**src/rtl/regfile_wb_arbiter.sv**
```systemverilog
`default_nettype none
// ============================================================================
// Module      : regfile_wb_arbiter
// Description : Round-robin arbiter sharing one regfile write port between
//               an ALU writeback (A) and a load writeback (B). Grants at
//               most one write per cycle into a single output register and
//               counts contention cycles with a saturating counter.
// Revision    : 1.0 - initial release
// ============================================================================
module regfile_wb_arbiter (
    input  logic        clk,
    input  logic        reset,
    input  logic        a_valid,
    input  logic [4:0]  a_addr,
    input  logic [63:0] a_data,
    output logic        a_ready,
    input  logic        b_valid,
    input  logic [4:0]  b_addr,
    input  logic [63:0] b_data,
    output logic        b_ready,
    output logic        we3,
    output logic [4:0]  wa3,
    output logic [63:0] wd3,
    output logic [31:0] pend,
    output logic [15:0] conflicts
);

    // X31 is the zero register: writes are acknowledged but never performed
    localparam logic [4:0]  XZR_ADDR      = 5'd31;
    localparam logic [15:0] CONFLICTS_MAX = 16'hFFFF;

    typedef enum logic {
        PRIO_A = 1'b0,
        PRIO_B = 1'b1
    } prio_t;

    prio_t       prio_q, prio_d;
    logic        we3_q, we3_d;
    logic [4:0]  wa3_q, wa3_d;
    logic [63:0] wd3_q, wd3_d;
    logic [15:0] conflicts_q, conflicts_d;

    logic        grant_a;
    logic        grant_b;

    // Grant decision: depends only on valids, priority and reset, never on addr/data
    always_comb begin
        grant_a = 1'b0;
        grant_b = 1'b0;
        if (!reset) begin
            grant_a = a_valid && (!b_valid || (prio_q == PRIO_A));
            grant_b = b_valid && (!a_valid || (prio_q == PRIO_B));
        end
    end

    // Next-state for priority, output stage and contention counter
    always_comb begin
        prio_d      = prio_q;
        we3_d       = 1'b0;
        wa3_d       = wa3_q;
        wd3_d       = wd3_q;
        conflicts_d = conflicts_q;

        if (grant_a) begin
            prio_d = PRIO_B;
            we3_d  = (a_addr != XZR_ADDR);
            wa3_d  = a_addr;
            wd3_d  = a_data;
        end else if (grant_b) begin
            prio_d = PRIO_A;
            we3_d  = (b_addr != XZR_ADDR);
            wa3_d  = b_addr;
            wd3_d  = b_data;
        end

        if (a_valid && b_valid && (conflicts_q != CONFLICTS_MAX)) begin
            conflicts_d = conflicts_q + 16'd1;
        end
    end

    // State register with synchronous reset; reset discards any staged write
    always_ff @(posedge clk) begin
        if (reset) begin
            prio_q      <= PRIO_A;
            we3_q       <= 1'b0;
            wa3_q       <= 5'd0;
            wd3_q       <= 64'd0;
            conflicts_q <= 16'd0;
        end else begin
            prio_q      <= prio_d;
            we3_q       <= we3_d;
            wa3_q       <= wa3_d;
            wd3_q       <= wd3_d;
            conflicts_q <= conflicts_d;
        end
    end

    // Output decode; we3 is never set for X31, so pend bit 31 stays clear
    always_comb begin
        a_ready   = grant_a;
        b_ready   = grant_b;
        we3       = we3_q;
        wa3       = wa3_q;
        wd3       = wd3_q;
        conflicts = conflicts_q;
        pend      = we3_q ? (32'h1 << wa3_q) : 32'h0;
    end

endmodule
`default_nettype wire

```
**config.mk**
```make
export PLATFORM = asap7
export DESIGN_NAME = regfile_wb_arbiter
export DESIGN_NICKNAME = d
export VERILOG_FILES = /design/src/rtl/regfile_wb_arbiter.sv
export SDC_FILE = /design/constraint.sdc
export NUM_CORES = 1
export LEC_CHECK = 0
export ABC_CLOCK_PERIOD_IN_PS = 460
export BUFFER_PORTS_ARGS = -buffer_cell BUFx2_ASAP7_75t_R
export CAP_MARGIN = 20
export CORE_ASPECT_RATIO = 0.75
export CORE_MARGIN = 1.2
export CORE_UTILIZATION = 41
export CORNER = BC
export CTS_BUF_LIST = BUFx2_ASAP7_75t_R BUFx4_ASAP7_75t_R BUFx8_ASAP7_75t_R
export CTS_CLUSTER_DIAMETER = 20
export DETAILED_ROUTE_END_ITERATION = 6
export HOLD_SLACK_MARGIN = 6.0
export PLACE_DENSITY = 0.71
export SYNTH_ARGS = -nofsm -noshare
export SYNTH_HDL_FRONTEND = slang
export SYNTH_SLANG_ARGS = --single-unit
```
**constraint.sdc**
```tcl
# times in ps, capacitances in fF
create_clock -name clk -period 460 [get_ports clk]
set_input_delay 115 -clock clk [delete_from_list [all_inputs] [get_ports clk]]
set_output_delay 115 -clock clk [all_outputs]
set_load 2 [all_outputs]
```
==> out/summary.json, run 1 <==
{
  "die": {
    "io_pins": 262,
    "die_x_um": 17.5,
    "die_y_um": 13.7,
    "initial_utilization_pct": 42.1,
    "die_ar_sq_um": 240,
    "placement_rows": 41,
    "core_region_area_sq_um": 166
  },
  "placed_design": {
    "pre_cts_slack_ps": 92.5,
    "post_detailed_placement_half_perimeter_wirelength_um": 1420,
    "placement.io_buffers": 261,
    "gp_congestion": 0.537,
    "placed_cells": 918
  },
  "synthesis": {
    "synth_sequential_area_ratio_pct": 36.3,
    "synth-seq-cells": 87,
    "syn-cell-area_sq_um": 70.0,
    "synth_comb_area_leader": "simple AND/OR/NAND/NOR gates",
    "yosysWarnings": 1,
    "xor_xnor_cell_area_share_of_the_yosys_netlist_pct": 1.15,
    "simple_gate_area_share_of_the_yosys_netlist_pct": 29.6,
    "synth_cell_types": 26,
    "synth_compound_area_share_pct": 22.5,
    "synth-adder-area-share_pct": 0,
    "synth_cells": 612,
    "syn-mean-instance-area_sq_um": 0.114,
    "synth_nets": 754
  },
  "power": {
    "p_per_area_nw_per_um2": 7300,
    "power_frac_seq_pct": 49.2,
    "vdd_ir_drop_max_mv": 2.21,
    "power.internal_mw": 0.457,
    "pwr-share-clk_pct": 24.9,
    "sw_frac_of_total_pct": 30.6,
    "design_power_total_mw": 0.659,
    "leak_pwr_nw": 56.7,
    "comb_power_share_pct": 25.9,
    "power_switching_mw": 0.202
  },
  "clock_tree": {
    "htreeDepth": 3,
    "clk-insertion-delay-late_ps": 50,
    "cts.clk_slew.worst_paths_ps": 22,
    "cts_buffers": 9,
    "cts_tree": "done",
    "clock-sinks": 87,
    "ctsResizeCount": 0,
    "ctsRootBufferMaster": "BUFx4_ASAP7_75t_R",
    "cts_hold_buf": 0,
    "post_cts.repair.setup_buffers": 0,
    "clock_tree.buffer_depth": 2
  },
  "cells_and_area": {
    "layout-drive-gt1-share_pct": 53.9,
    "layout.nets": 989,
    "fillCellCount": 980,
    "finish.cell_count_without_fillers": 934,
    "antenna_cells_inserted": 0,
    "relative_area_change_from_synthesis_to_final_layout_pct": 29.1
  },
  "global_route": {
    "grt_remaining_overflow": 0,
    "grt_pass1_wl_um": 2840,
    "grt_start_max_net_pins": 71,
    "groute.usage.overall_pct": 9.08,
    "first_global_vias": 5575
  },
  "worst_hold_path": {
    "hold_path.startpoint": "conflicts[15]",
    "hold_path.class": "flip-flop to flip-flop"
  },
  "critical_path": {
    "critical_path.top_delay_family": "buffers and inverters",
    "cp-startpoint": "reset",
    "critical_path_source_type": "input port",
    "worst_ep_required_time_ps": 345,
    "path_buf_inv": 4,
    "path_class": "input port to output port",
    "path_max_fanout": 35,
    "critical_path.reg2reg.startpoint": "conflicts[1]",
    "timing.critical_path.arrival_ps": 245,
    "crit_path_top_delay_cell": "INVx2_ASAP7_75t_R",
    "critPathMaxStageDelay_ps": 37,
    "worstPathCellList": "BUFx2, INVx2, AND2x2, OAI21x1, INVx2, BUFx2",
    "critPathCaptureType": "output port"
  },
  "sta": {
    "setup_ws_ps": 100,
    "timing.max_slew.rel_slack_pct": 43.4,
    "worst_slew_pin_slew_ps": 181,
    "finalCriticalPeriod_ps": 360,
    "post-route-period-util_pct": 78.2,
    "setup_tns_ps": 0,
    "count_of_endpoints_failing_hold_in_the_final_timing_report": 0,
    "slew_viols_final": 0,
    "max_freq_mhz": 2780,
    "finClkSkew_ps": 3.41,
    "rsz0062_at_grt": "no",
    "total_setup_violations_reported_at_the_end_of_the_flow": 0
  },
  "routing": {
    "top_signal_layer_used": "M5",
    "m4_wirelength_um": 283,
    "detailedRoute.firstPassIterationCount": 4,
    "postRouteWirelength_um": 1860,
    "total_number_of_vias": 6165,
    "route.layer.m2.wl_um": 736,
    "wl_m3_um": 732,
    "final_antenna_net_count": 0,
    "post-route-drc-count": 0,
    "routed_wire_length_per_instance_um": 1.99,
    "routed_via_density": 6.60,
    "drt_iter0_markers": 138
  },
  "flow_run": {
    "max_cap_violations": 0
  },
  "run_status": {
    "status": "complete, no violations"
  }
}
==> logic make-up (layout without fill, tap and decap cells) <==
| group | after synthesis | in the layout |
|---|---|---|
| AO/OA/AOI/OAI | 153 | 153 |
| XOR/XNOR | 5 | 5 |
| buffers and inverters | 135 | 375 |
| flip-flops | 87 | 87 |
| AND/OR/NAND/NOR | 232 | 232 |
==> worst register-to-register path, stage delays in order, from the launching register on <==
cell,delay [ps]
DFFHQNx1_ASAP7_75t_R,50
OR4x1_ASAP7_75t_R,39
OR5x1_ASAP7_75t_R,39
OR4x1_ASAP7_75t_R,34
OR4x1_ASAP7_75t_R,33
AOI21x1_ASAP7_75t_R,10
==> routing by layer <==
metal | track usage (%) | up-vias
M1 | - | 2477
M2 | 21.7 | 3074
M3 | 14.6 | 481
M4 | 5.68 | 133
M5 | 3.21 | 0
M6 | 0 | 0
M7 | 0 | -
==> final cells by class <==
type	count	area (sq um)	share of cell area [%]
Sequential cell	87	25.4	28.1
Clock inverter	7	0.583	0.646
Timing Repair Buffer	268	19.8	21.9
Clock buffer	9	0.919	1.02
Multi-Input combinational cell	390	37.3	41.3
Inverter	91	4.01	4.44
Tap cell	82	2.39	2.65
==> synthesized netlist by cell type, drive strengths merged <==
master	number	area share (%)
OA21	2	0.29
AND4	7	1.0
OR2	3	0.42
OAI21	2	0.33
OA211	71	12
NAND2	75	9.4
XNOR2	5	1.1
BUF	44	4.7
AOI21	1	0.17
OR3	1	0.13
INV	91	5.7
AND3	32	4.0
DFFHQN	87	36
OR5	1	0.17
OR4	9	1.4
AO21	75	9.4
AND5	3	0.50
AND2	89	11
NOR2	12	1.5
AOI211	2	0.50
==> through the flow <==
step | area [sq um] | hold slack, ps | utilization, %
final | 90.3 | 40.1 | 54.3
after global routing | 90.3 | 42.1 | 54.3
after CTS | 90.3 | 39.9 | 54.3
after detailed placement | 88.8 | 39.4 | 53.4
after global placement | 88.8 | 39.5 | 53.4
after floorplan | 70.0 | 37.2 | -
==> path summary, 6_finish.rpt <==
check                                endpoint  slack (ps)  depth (start not counted)
worst max-delay path                  a_ready         100                          6
worst min-delay path            conflicts[15]          40                          1
worst max register to register  conflicts[15]         249                          5
worst min register to register  conflicts[15]          40                          1
==> power groups by stage <==
stage                     logic [mW]  clock network (mW)  registers [mW]
after floorplan                0.118                   0           0.330
after global placement         0.171                   0           0.335
after detailed placement       0.171                   0           0.335
after CTS                      0.171               0.166           0.324
after global routing           0.179               0.174           0.325
final                          0.171               0.164           0.324
==> layout by cell type (no fill, tap or decap), types with 9 or more instances in the layout <==
cell type / Yosys / layout
DFFHQNx1_ASAP7_75t_R: 87 / 87
INVx1_ASAP7_75t_R: 89 / 89
BUFx4_ASAP7_75t_R: 0 / 9
BUFx2_ASAP7_75t_R: 41 / 261
NOR2x1_ASAP7_75t_R: 12 / 12
AO21x1_ASAP7_75t_R: 75 / 75
AND3x1_ASAP7_75t_R: 31 / 31
NAND2x1_ASAP7_75t_R: 75 / 75
AND2x2_ASAP7_75t_R: 89 / 89
OA211x2_ASAP7_75t_R: 71 / 71
==> sequential cells by signal, summed over array words and instances (netlist names) <==
| name | count |
|---|---|
| conflicts | 16 |
| prio_q | 1 |
| wa3 | 5 |
| wd3 | 64 |
| we3 | 1 |
Note: power is estimated with default switching activity, not from simulation.
==> inputs of run 2 (changes only) <==
--- a/config.mk
+++ b/config.mk
@@ -5,7 +5,7 @@
 export SDC_FILE = /design/constraint.sdc
 export NUM_CORES = 1
 export LEC_CHECK = 0
-export ABC_CLOCK_PERIOD_IN_PS = 460
+export ABC_CLOCK_PERIOD_IN_PS = 320
 export BUFFER_PORTS_ARGS = -buffer_cell BUFx2_ASAP7_75t_R
 export CAP_MARGIN = 20
 export CORE_ASPECT_RATIO = 0.75
@@ -16,7 +16,7 @@
 export CTS_CLUSTER_DIAMETER = 20
 export DETAILED_ROUTE_END_ITERATION = 6
 export HOLD_SLACK_MARGIN = 6.0
-export PLACE_DENSITY = 0.71
+export PLACE_DENSITY = 0.74
 export SYNTH_ARGS = -nofsm -noshare
 export SYNTH_HDL_FRONTEND = slang
 export SYNTH_SLANG_ARGS = --single-unit
==> constraint.sdc (replaced) <==
# times in ps, capacitances in fF
create_clock -name clk -period 320 [get_ports clk]
set_input_delay 80 -clock clk [delete_from_list [all_inputs] [get_ports clk]]
set_output_delay 80 -clock clk [all_outputs]
set_load 2 [all_outputs]
==> out/summary.json, run 2 (same netlist as run 1, synthesis figures left out) <==
{
  "cells_and_area": {
    "final_common_cell": {"value": "BUFx2_ASAP7_75t_R", "change": "unchanged"},
    "layout.area.seq": {"value": 25.4, "unit": "sq um", "change": "unchanged"},
    "layout-drive-gt1-share": {"value": 54.0, "unit": "%", "change": "was 53.9%"},
    "fin_util": {"value": 54.6, "unit": "%", "change": "was 54.3%"},
    "fillCellCount": {"value": 957, "change": "was 980"},
    "relative_area_change_from_synthesis_to_final_layout": {"value": 29.7, "unit": "%", "change": "was 29.1%"},
    "layout.nets": {"value": 991, "change": "was 989"},
    "area_of_combinational_cells_with_multiple_inputs": {"value": 37.3, "unit": "sq um", "change": "unchanged"},
    "most_frequent_cells_in_the_layout": {"value": "261 x BUFx2_ASAP7_75t_R, 89 x INVx1_ASAP7_75t_R, 89 x AND2x2_ASAP7_75t_R, 87 x DFFHQNx1_ASAP7_75t_R", "change": "unchanged"},
    "antenna_cells_inserted": {"value": 0, "change": "unchanged"},
    "number_of_flip_flops_in_the_largest_register": {"value": 64, "change": "unchanged"}
  },
  "die": {
    "core_region_area": {"value": 166, "unit": "sq um", "change": "unchanged"},
    "initial_utilization": {"value": 42.1, "unit": "%", "change": "unchanged"},
    "io_pins": {"value": 262, "change": "unchanged"},
    "die_y": {"value": 13.7, "unit": "um", "change": "unchanged"},
    "die_x": {"value": 17.5, "unit": "um", "change": "unchanged"},
    "placement_rows": {"value": 41, "change": "unchanged"},
    "die_ar": {"value": 240, "unit": "sq um", "change": "unchanged"}
  },
  "sta": {
    "worst_slew_pin_slew": {"value": 224, "unit": "ps", "change": "was 181 ps"},
    "finClkSkew": {"value": 3.08, "unit": "ps", "change": "was 3.41 ps"},
    "count_of_endpoints_failing_hold_in_the_final_timing_report": {"value": 0, "change": "unchanged"},
    "post-route-period-util_pct": 91.6,
    "max_freq_mhz": 3410,
    "rsz0062_at_grt": {"value": "no", "change": "unchanged"},
    "slew_viols_final": {"value": 0, "change": "unchanged"},
    "timing.max_slew.rel_slack": {"value": 29.9, "unit": "%", "change": "was 43.4%"},
    "setup_tns": {"value": 0, "unit": "ps", "change": "unchanged"},
    "total_setup_violations_reported_at_the_end_of_the_flow": {"value": 0, "change": "unchanged"},
    "finalCriticalPeriod_ps": 293
  },
  "routing": {
    "postRouteWirelength": {"value": 1790, "unit": "um", "change": "was 1860 um"},
    "m4_wirelength": {"value": 288, "unit": "um", "change": "was 283 um"},
    "total_number_of_vias": {"value": 6011, "change": "was 6,165"},
    "detailedRoute.firstPassIterationCount": {"value": 4, "change": "unchanged"},
    "drt_iter0_markers": {"value": 108, "change": "was 138"},
    "routed_via_density": {"value": 6.42, "change": "was 6.60"},
    "routed_wire_length_per_instance": {"value": 1.91, "unit": "um", "change": "was 1.99 um"},
    "final_antenna_net_count": {"value": 0, "change": "unchanged"},
    "route.layer.m2.wl": {"value": 694, "unit": "um", "change": "was 736 um"},
    "wl_m3": {"value": 691, "unit": "um", "change": "was 732 um"},
    "post-route-drc-count": {"value": 0, "change": "unchanged"}
  },
  "worst_hold_path": {
    "hold_path.class": {"value": "flip-flop to flip-flop", "change": "unchanged"},
    "hold_depth": {"value": 1, "change": "unchanged"}
  },
  "power": {
    "power.internal": {"value": 0.685, "unit": "mW", "change": "was 0.457 mW"},
    "power_switching": {"value": 0.289, "unit": "mW", "change": "was 0.202 mW"},
    "vdd_ir_drop_max": {"value": 3.34, "unit": "mV", "change": "was 2.21 mV"},
    "power_frac_seq": {"value": 47.5, "unit": "%", "change": "was 49.2%"},
    "leak_pwr": {"value": 57.2, "unit": "nW", "change": "was 56.7 nW"},
    "p_per_area": {"value": 10700, "unit": "nW/um^2", "change": "was 7300 nW/um^2"},
    "pwr-share-clk": {"value": 27.0, "unit": "%", "change": "was 24.9%"},
    "comb_power_share": {"value": 25.6, "unit": "%", "change": "was 25.9%"},
    "sw_frac_of_total": {"value": 29.7, "unit": "%", "change": "was 30.6%"},
    "design_power_total": {"value": 0.974, "unit": "mW", "change": "was 0.659 mW"}
  },
  "clock_tree": {
    "cts_tree": {"value": "done", "change": "unchanged"},
    "post_cts.repair.setup_buffers": {"value": 0, "change": "unchanged"},
    "clock_tree.buffer_depth": {"value": 2, "change": "unchanged"},
    "ctsRootBufferMaster": {"value": "BUFx4_ASAP7_75t_R", "change": "unchanged"},
    "cts_hold_buf": {"value": 0, "change": "unchanged"},
    "cts.clk_slew.worst_paths": {"value": 21, "unit": "ps", "change": "was 22 ps"},
    "ctsResizeCount": {"value": 0, "change": "unchanged"},
    "clock-sinks": {"value": 87, "change": "unchanged"},
    "htreeDepth": {"value": 3, "change": "unchanged"},
    "clk-insertion-delay-late": {"value": 49, "unit": "ps", "change": "was 50 ps"},
    "cts_buffers": {"value": 9, "change": "unchanged"}
  },
  "placed_design": {
    "gp_congestion": {"value": 0.542, "change": "was 0.537"},
    "post_detailed_placement_half_perimeter_wirelength": {"value": 1390, "unit": "um", "change": "was 1420 um"},
    "placement.io_buffers": {"value": 261, "change": "unchanged"}
  },
  "global_route": {
    "grt_remaining_overflow": {"value": 0, "change": "unchanged"},
    "grt_pass1_wl": {"value": 2750, "unit": "um", "change": "was 2840 um"},
    "groute.usage.overall": {"value": 8.76, "unit": "%", "change": "was 9.08%"},
    "grt_start_max_net_pins": {"value": 81, "change": "was 71"},
    "first_global_vias": {"value": 5628, "change": "was 5,575"}
  },
  "run_status": {
    "status": {"value": "complete, no violations", "change": "unchanged"}
  },
  "critical_path": {
    "crit_path_top_delay_cell": {"value": "DFFHQNx1_ASAP7_75t_R", "change": "was INVx2_ASAP7_75t_R"},
    "timing.critical_path.arrival": {"value": 213, "unit": "ps", "change": "was 245 ps"},
    "worstPathCellList": {"value": "INVx1, AND3x1, AND3x1, BUFx2", "change": "was BUFx2, INVx2, AND2x2, OAI21x1, INVx2, BUFx2"},
    "worst-r2r-cell-count": {"value": 4, "change": "was 5"},
    "worst_ep_required_time": {"value": 240, "unit": "ps", "change": "was 345 ps"},
    "critPathMaxStageDelay": {"value": 64, "unit": "ps", "change": "was 37 ps"},
    "path_class": {"value": "flip-flop to output port", "change": "was input port to output port"},
    "critPathMostFrequentCell": "AND3x1_ASAP7_75t_R",
    "path_max_fanout": {"value": 12, "change": "was 35"},
    "critPathCaptureType": {"value": "output port", "change": "unchanged"},
    "critical_path_source_type": {"value": "flip-flop", "change": "was input port"}
  },
  "flow_run": {
    "max_cap_violations": {"value": 0, "change": "unchanged"}
  }
}
==> run 2: cell types whose count changed in the layout (fill, tap and decap cells not counted), sizes merged <==
cell,before,now
BUF,277,281
INV,98,96
==> run 2: stage by stage <==
step	cells	cell area (sq um)	hold slack [ps]	setup WS [ps]
6_report	936	90.7	39.2	26.9
5_1_grt	936	90.7	41.7	14.7
4_1_cts	936	90.7	39.9	25.8
3_5_place_dp	920	89.0	39.4	47.6
3_3_place_gp	920	89.0	39.5	47.2
2_1_floorplan	612	70.0	37.2	65.5
==> run 2: area by class of cell <==
cell class                      count  share of cell area, %
Clock buffer                       11                   1.40
Timing Repair Buffer              270                   22.0
Clock inverter                      5                  0.546
Inverter                           91                   4.42
Sequential cell                    87                   28.0
Multi-Input combinational cell    390                   41.1
Tap cell                           82                   2.64
==> run 2: path summary, 6_finish.rpt <==
check                                   start  slack (ps)             to
worst max register to register         prio_q          99        wd3[17]
worst min-delay path            conflicts[15]          39  conflicts[15]
worst min register to register  conflicts[15]          39  conflicts[15]
worst max-delay path                   wa3[2]          27        pend[5]
==> run 2: routing by layer <==
layer  GRT usage, %  vias up  share of wire [%]
M7                0        -                  0
M6                0        0                  0
M5             3.61        0                6.3
M4             5.80      132                 16
M3             14.1      441                 39
M2             20.2     2957                 39
M1                -     2481                  -
==> run 2: worst max-delay path: cells and delay by family, from the launching register on <==
kind          cells  cell delay (ps)
flops             1               64
buf+inv           2               49
simple gates      2               50
==> run 2: power groups by stage <==
| stage | registers, mW | logic, mW | clock network, mW |
|---|---|---|---|
| after global routing | 0.464 | 0.262 | 0.280 |
| after floorplan | 0.474 | 0.169 | 0 |
| after global placement | 0.478 | 0.249 | 0 |
| final | 0.462 | 0.249 | 0.263 |
| after detailed placement | 0.478 | 0.249 | 0 |
| after CTS | 0.463 | 0.250 | 0.267 |
==> inputs of run 3 (changes only) <==
--- a/config.mk
+++ b/config.mk
@@ -17,6 +17,7 @@
 export DETAILED_ROUTE_END_ITERATION = 6
 export HOLD_SLACK_MARGIN = 6.0
 export PLACE_DENSITY = 0.74
+export REMOVE_ABC_BUFFERS = 1
 export SYNTH_ARGS = -nofsm -noshare
 export SYNTH_HDL_FRONTEND = slang
 export SYNTH_SLANG_ARGS = --single-unit
==> out/summary.json, run 3 (same netlist as run 1, synthesis figures left out) <==
{
  "worst_hold_path": {
    "hold_path.class": {"value": "flip-flop to flip-flop", "change": "unchanged"}
  },
  "die": {
    "die_y": {"value": 13.7, "unit": "um", "change": "unchanged"},
    "initial_utilization": {"value": 42.1, "unit": "%", "change": "unchanged"},
    "core_region_area": {"value": 166, "unit": "sq um", "change": "unchanged"},
    "io_pins": {"value": 262, "change": "unchanged"},
    "die_ar": {"value": 240, "unit": "sq um", "change": "unchanged"},
    "die_x": {"value": 17.5, "unit": "um", "change": "unchanged"},
    "placement_rows": {"value": 41, "change": "unchanged"}
  },
  "power": {
    "power.internal": {"value": 0.663, "unit": "mW", "change": "was 0.685 mW"},
    "leak_pwr": {"value": 57.9, "unit": "nW", "change": "was 57.2 nW"},
    "vdd_ir_drop_max": {"value": 3.41, "unit": "mV", "change": "was 3.34 mV"},
    "design_power_total": {"value": 0.947, "unit": "mW", "change": "was 0.974 mW"},
    "p_per_area": {"value": 10400, "unit": "nW/um^2", "change": "was 10,700 nW/um^2"},
    "sw_frac_of_total": {"value": 30.1, "unit": "%", "change": "was 29.7%"},
    "pwr-share-clk": {"value": 24.3, "unit": "%", "change": "was 27.0%"},
    "power_frac_seq": {"value": 48.7, "unit": "%", "change": "was 47.5%"},
    "power_switching": {"value": 0.285, "unit": "mW", "change": "was 0.289 mW"},
    "comb_power_share": {"value": 27.0, "unit": "%", "change": "was 25.6%"}
  },
  "cells_and_area": {
    "most_frequent_cells_in_the_layout": {"value": "262 x BUFx2_ASAP7_75t_R, 89 x INVx1_ASAP7_75t_R, 89 x AND2x2_ASAP7_75t_R, 87 x DFFHQNx1_ASAP7_75t_R", "change": "was 261 x BUFx2_ASAP7_75t_R, 89 x INVx1_ASAP7_75t_R, 89 x AND2x2_ASAP7_75t_R, 87 x DFFHQNx1_ASAP7_75t_R"},
    "number_of_flip_flops_in_the_largest_register": {"value": 64, "change": "unchanged"},
    "fillCellCount": {"value": 940, "change": "was 957"},
    "finish.cell_count_without_fillers": {"value": 937, "change": "was 936"},
    "antenna_cells_inserted": {"value": 0, "change": "unchanged"},
    "layout-drive-gt1-share": {"value": 54.0, "unit": "%", "change": "about the same"},
    "final_common_cell": {"value": "BUFx2_ASAP7_75t_R", "change": "unchanged"},
    "layout.nets": {"value": 993, "change": "was 991"},
    "design_area": {"value": 91.2, "unit": "sq um", "change": "was 90.7 sq um"},
    "relative_area_change_from_synthesis_to_final_layout": {"value": 30.4, "unit": "%", "change": "was 29.7%"},
    "fin_util": {"value": 54.9, "unit": "%", "change": "was 54.6%"},
    "area_of_combinational_cells_with_multiple_inputs": {"value": 37.3, "unit": "sq um", "change": "unchanged"},
    "layout.area.seq": {"value": 25.4, "unit": "sq um", "change": "unchanged"}
  },
  "global_route": {
    "grt_pass1_wl": {"value": 2820, "unit": "um", "change": "was 2750 um"},
    "grt_start_max_net_pins": {"value": 76, "change": "was 81"},
    "first_global_vias": {"value": 5777, "change": "was 5,628"},
    "groute.usage.overall": {"value": 9.01, "unit": "%", "change": "was 8.76%"},
    "grt_remaining_overflow": {"value": 0, "change": "unchanged"}
  },
  "sta": {
    "setup_tns": {"value": 0, "unit": "ps", "change": "unchanged"},
    "post-route-period-util": {"value": 86.0, "unit": "%", "change": "was 91.6%"},
    "count_of_endpoints_failing_hold_in_the_final_timing_report": {"value": 0, "change": "unchanged"},
    "slew_viols_final": {"value": 0, "change": "unchanged"},
    "finalCriticalPeriod": {"value": 275, "unit": "ps", "change": "was 293 ps"},
    "worst_slew_pin_slew": {"value": 146, "unit": "ps", "change": "was 224 ps"},
    "hold_ws": {"value": 39.6, "unit": "ps", "change": "was 39.2 ps"},
    "timing.max_slew.rel_slack": {"value": 54.3, "unit": "%", "change": "was 29.9%"},
    "rsz0062_at_grt": {"value": "no", "change": "unchanged"},
    "max_freq": {"value": 3630, "unit": "MHz", "change": "was 3410 MHz"},
    "setup_ws": {"value": 44.7, "unit": "ps", "change": "was 26.9 ps"},
    "finClkSkew": {"value": 4.39, "unit": "ps", "change": "was 3.08 ps"},
    "total_setup_violations_reported_at_the_end_of_the_flow": {"value": 0, "change": "unchanged"}
  },
  "clock_tree": {
    "clk-insertion-delay-late": {"value": 50, "unit": "ps", "change": "was 49 ps"},
    "clock-sinks": {"value": 87, "change": "unchanged"},
    "cts.clk_slew.worst_paths": {"value": 23, "unit": "ps", "change": "was 21 ps"},
    "htreeDepth": {"value": 3, "change": "unchanged"},
    "post_cts.repair.setup_buffers": {"value": 0, "change": "unchanged"},
    "cts_buffers": {"value": 9, "change": "unchanged"},
    "cts_hold_buf": {"value": 0, "change": "unchanged"},
    "ctsResizeCount": {"value": 0, "change": "unchanged"},
    "cts_tree": {"value": "done", "change": "unchanged"},
    "ctsRootBufferMaster": {"value": "BUFx4_ASAP7_75t_R", "change": "unchanged"},
    "clock_tree.buffer_depth": {"value": 2, "change": "unchanged"}
  },
  "placed_design": {
    "pre_cts_slack": {"value": 47.4, "unit": "ps", "change": "was 47.6 ps"},
    "post_detailed_placement_half_perimeter_wirelength": {"value": 1410, "unit": "um", "change": "was 1390 um"},
    "placed_cells": {"value": 922, "change": "was 920"},
    "gp_congestion": {"value": 0.544, "change": "was 0.542"},
    "post_place_cell_area": {"value": 89.8, "unit": "sq um", "change": "was 89.0 sq um"},
    "placement.io_buffers": {"value": 261, "change": "unchanged"}
  },
  "critical_path": {
    "path_max_fanout": {"value": 12, "change": "unchanged"},
    "critPathCaptureType": {"value": "output port", "change": "unchanged"},
    "worst_ep_required_time": {"value": 240, "unit": "ps", "change": "about the same"},
    "timing.critical_path.arrival": {"value": 195, "unit": "ps", "change": "was 213 ps"},
    "critical_path_source_type": {"value": "flip-flop", "change": "unchanged"},
    "path_class": {"value": "flip-flop to output port", "change": "unchanged"}
  },
  "routing": {
    "postRouteWirelength": {"value": 1820, "unit": "um", "change": "was 1790 um"},
    "routed_wire_length_per_instance": {"value": 1.94, "unit": "um", "change": "was 1.91 um"},
    "final_antenna_net_count": {"value": 0, "change": "unchanged"},
    "post-route-drc-count": {"value": 0, "change": "unchanged"},
    "detailedRoute.firstPassIterationCount": {"value": 3, "change": "was 4"},
    "drt_iter0_markers": {"value": 153, "change": "was 108"},
    "routed_via_density": {"value": 6.45, "change": "was 6.42"},
    "total_number_of_vias": {"value": 6040, "change": "was 6,011"}
  },
  "run_status": {
    "status": {"value": "complete, no violations", "change": "unchanged"}
  },
  "flow_run": {
    "max_cap_violations": {"value": 0, "change": "unchanged"}
  }
}
==> run 3: area by class of cell <==
type / count / area share, %
clock buffers: 10 / 1.09
multi-input cells: 390 / 40.9
clock inverters: 5 / 0.464
repair buffers: 272 / 22.7
flip-flops and latches: 87 / 27.8
well taps: 82 / 2.62
inverters: 91 / 4.40
==> run 3: final timing paths <==
path                                     from       endpoint  slack [ps]  cells after the start
worst max-delay path                   wa3[2]       pend[12]          45                      5
worst max register to register   conflicts[1]  conflicts[15]         110                      5
worst min-delay path            conflicts[15]  conflicts[15]          40                      1
worst min register to register  conflicts[15]  conflicts[15]          40                      1
==> run 3: power groups by stage <==
stage	logic, mW	registers (mW)	clock network, mW
finish	0.256	0.462	0.230
global route	0.268	0.463	0.246
CTS	0.256	0.462	0.235
detailed placement	0.255	0.477	0
global placement	0.254	0.477	0
floorplan	0.180	0.478	0
==> run 3: worst max-delay path, cell delays in order, from the launching register on <==
cell                  delay (ps)
DFFHQNx1_ASAP7_75t_R          36
BUFx3_ASAP7_75t_R             21
INVx1_ASAP7_75t_R             24
AND3x1_ASAP7_75t_R            30
AND3x1_ASAP7_75t_R            19
BUFx2_ASAP7_75t_R             16
==> run 3: metal layers <==
metal | up-vias | global-route usage, % | routed length [um]
M7 | - | 0 | 0
M4 | 131 | 7.70 | 325
M3 | 418 | 13.9 | 677
M2 | 3005 | 19.8 | 693
M6 | 0 | 0 | 0
M1 | 2484 | - | -
M5 | 2 | 3.82 | 119
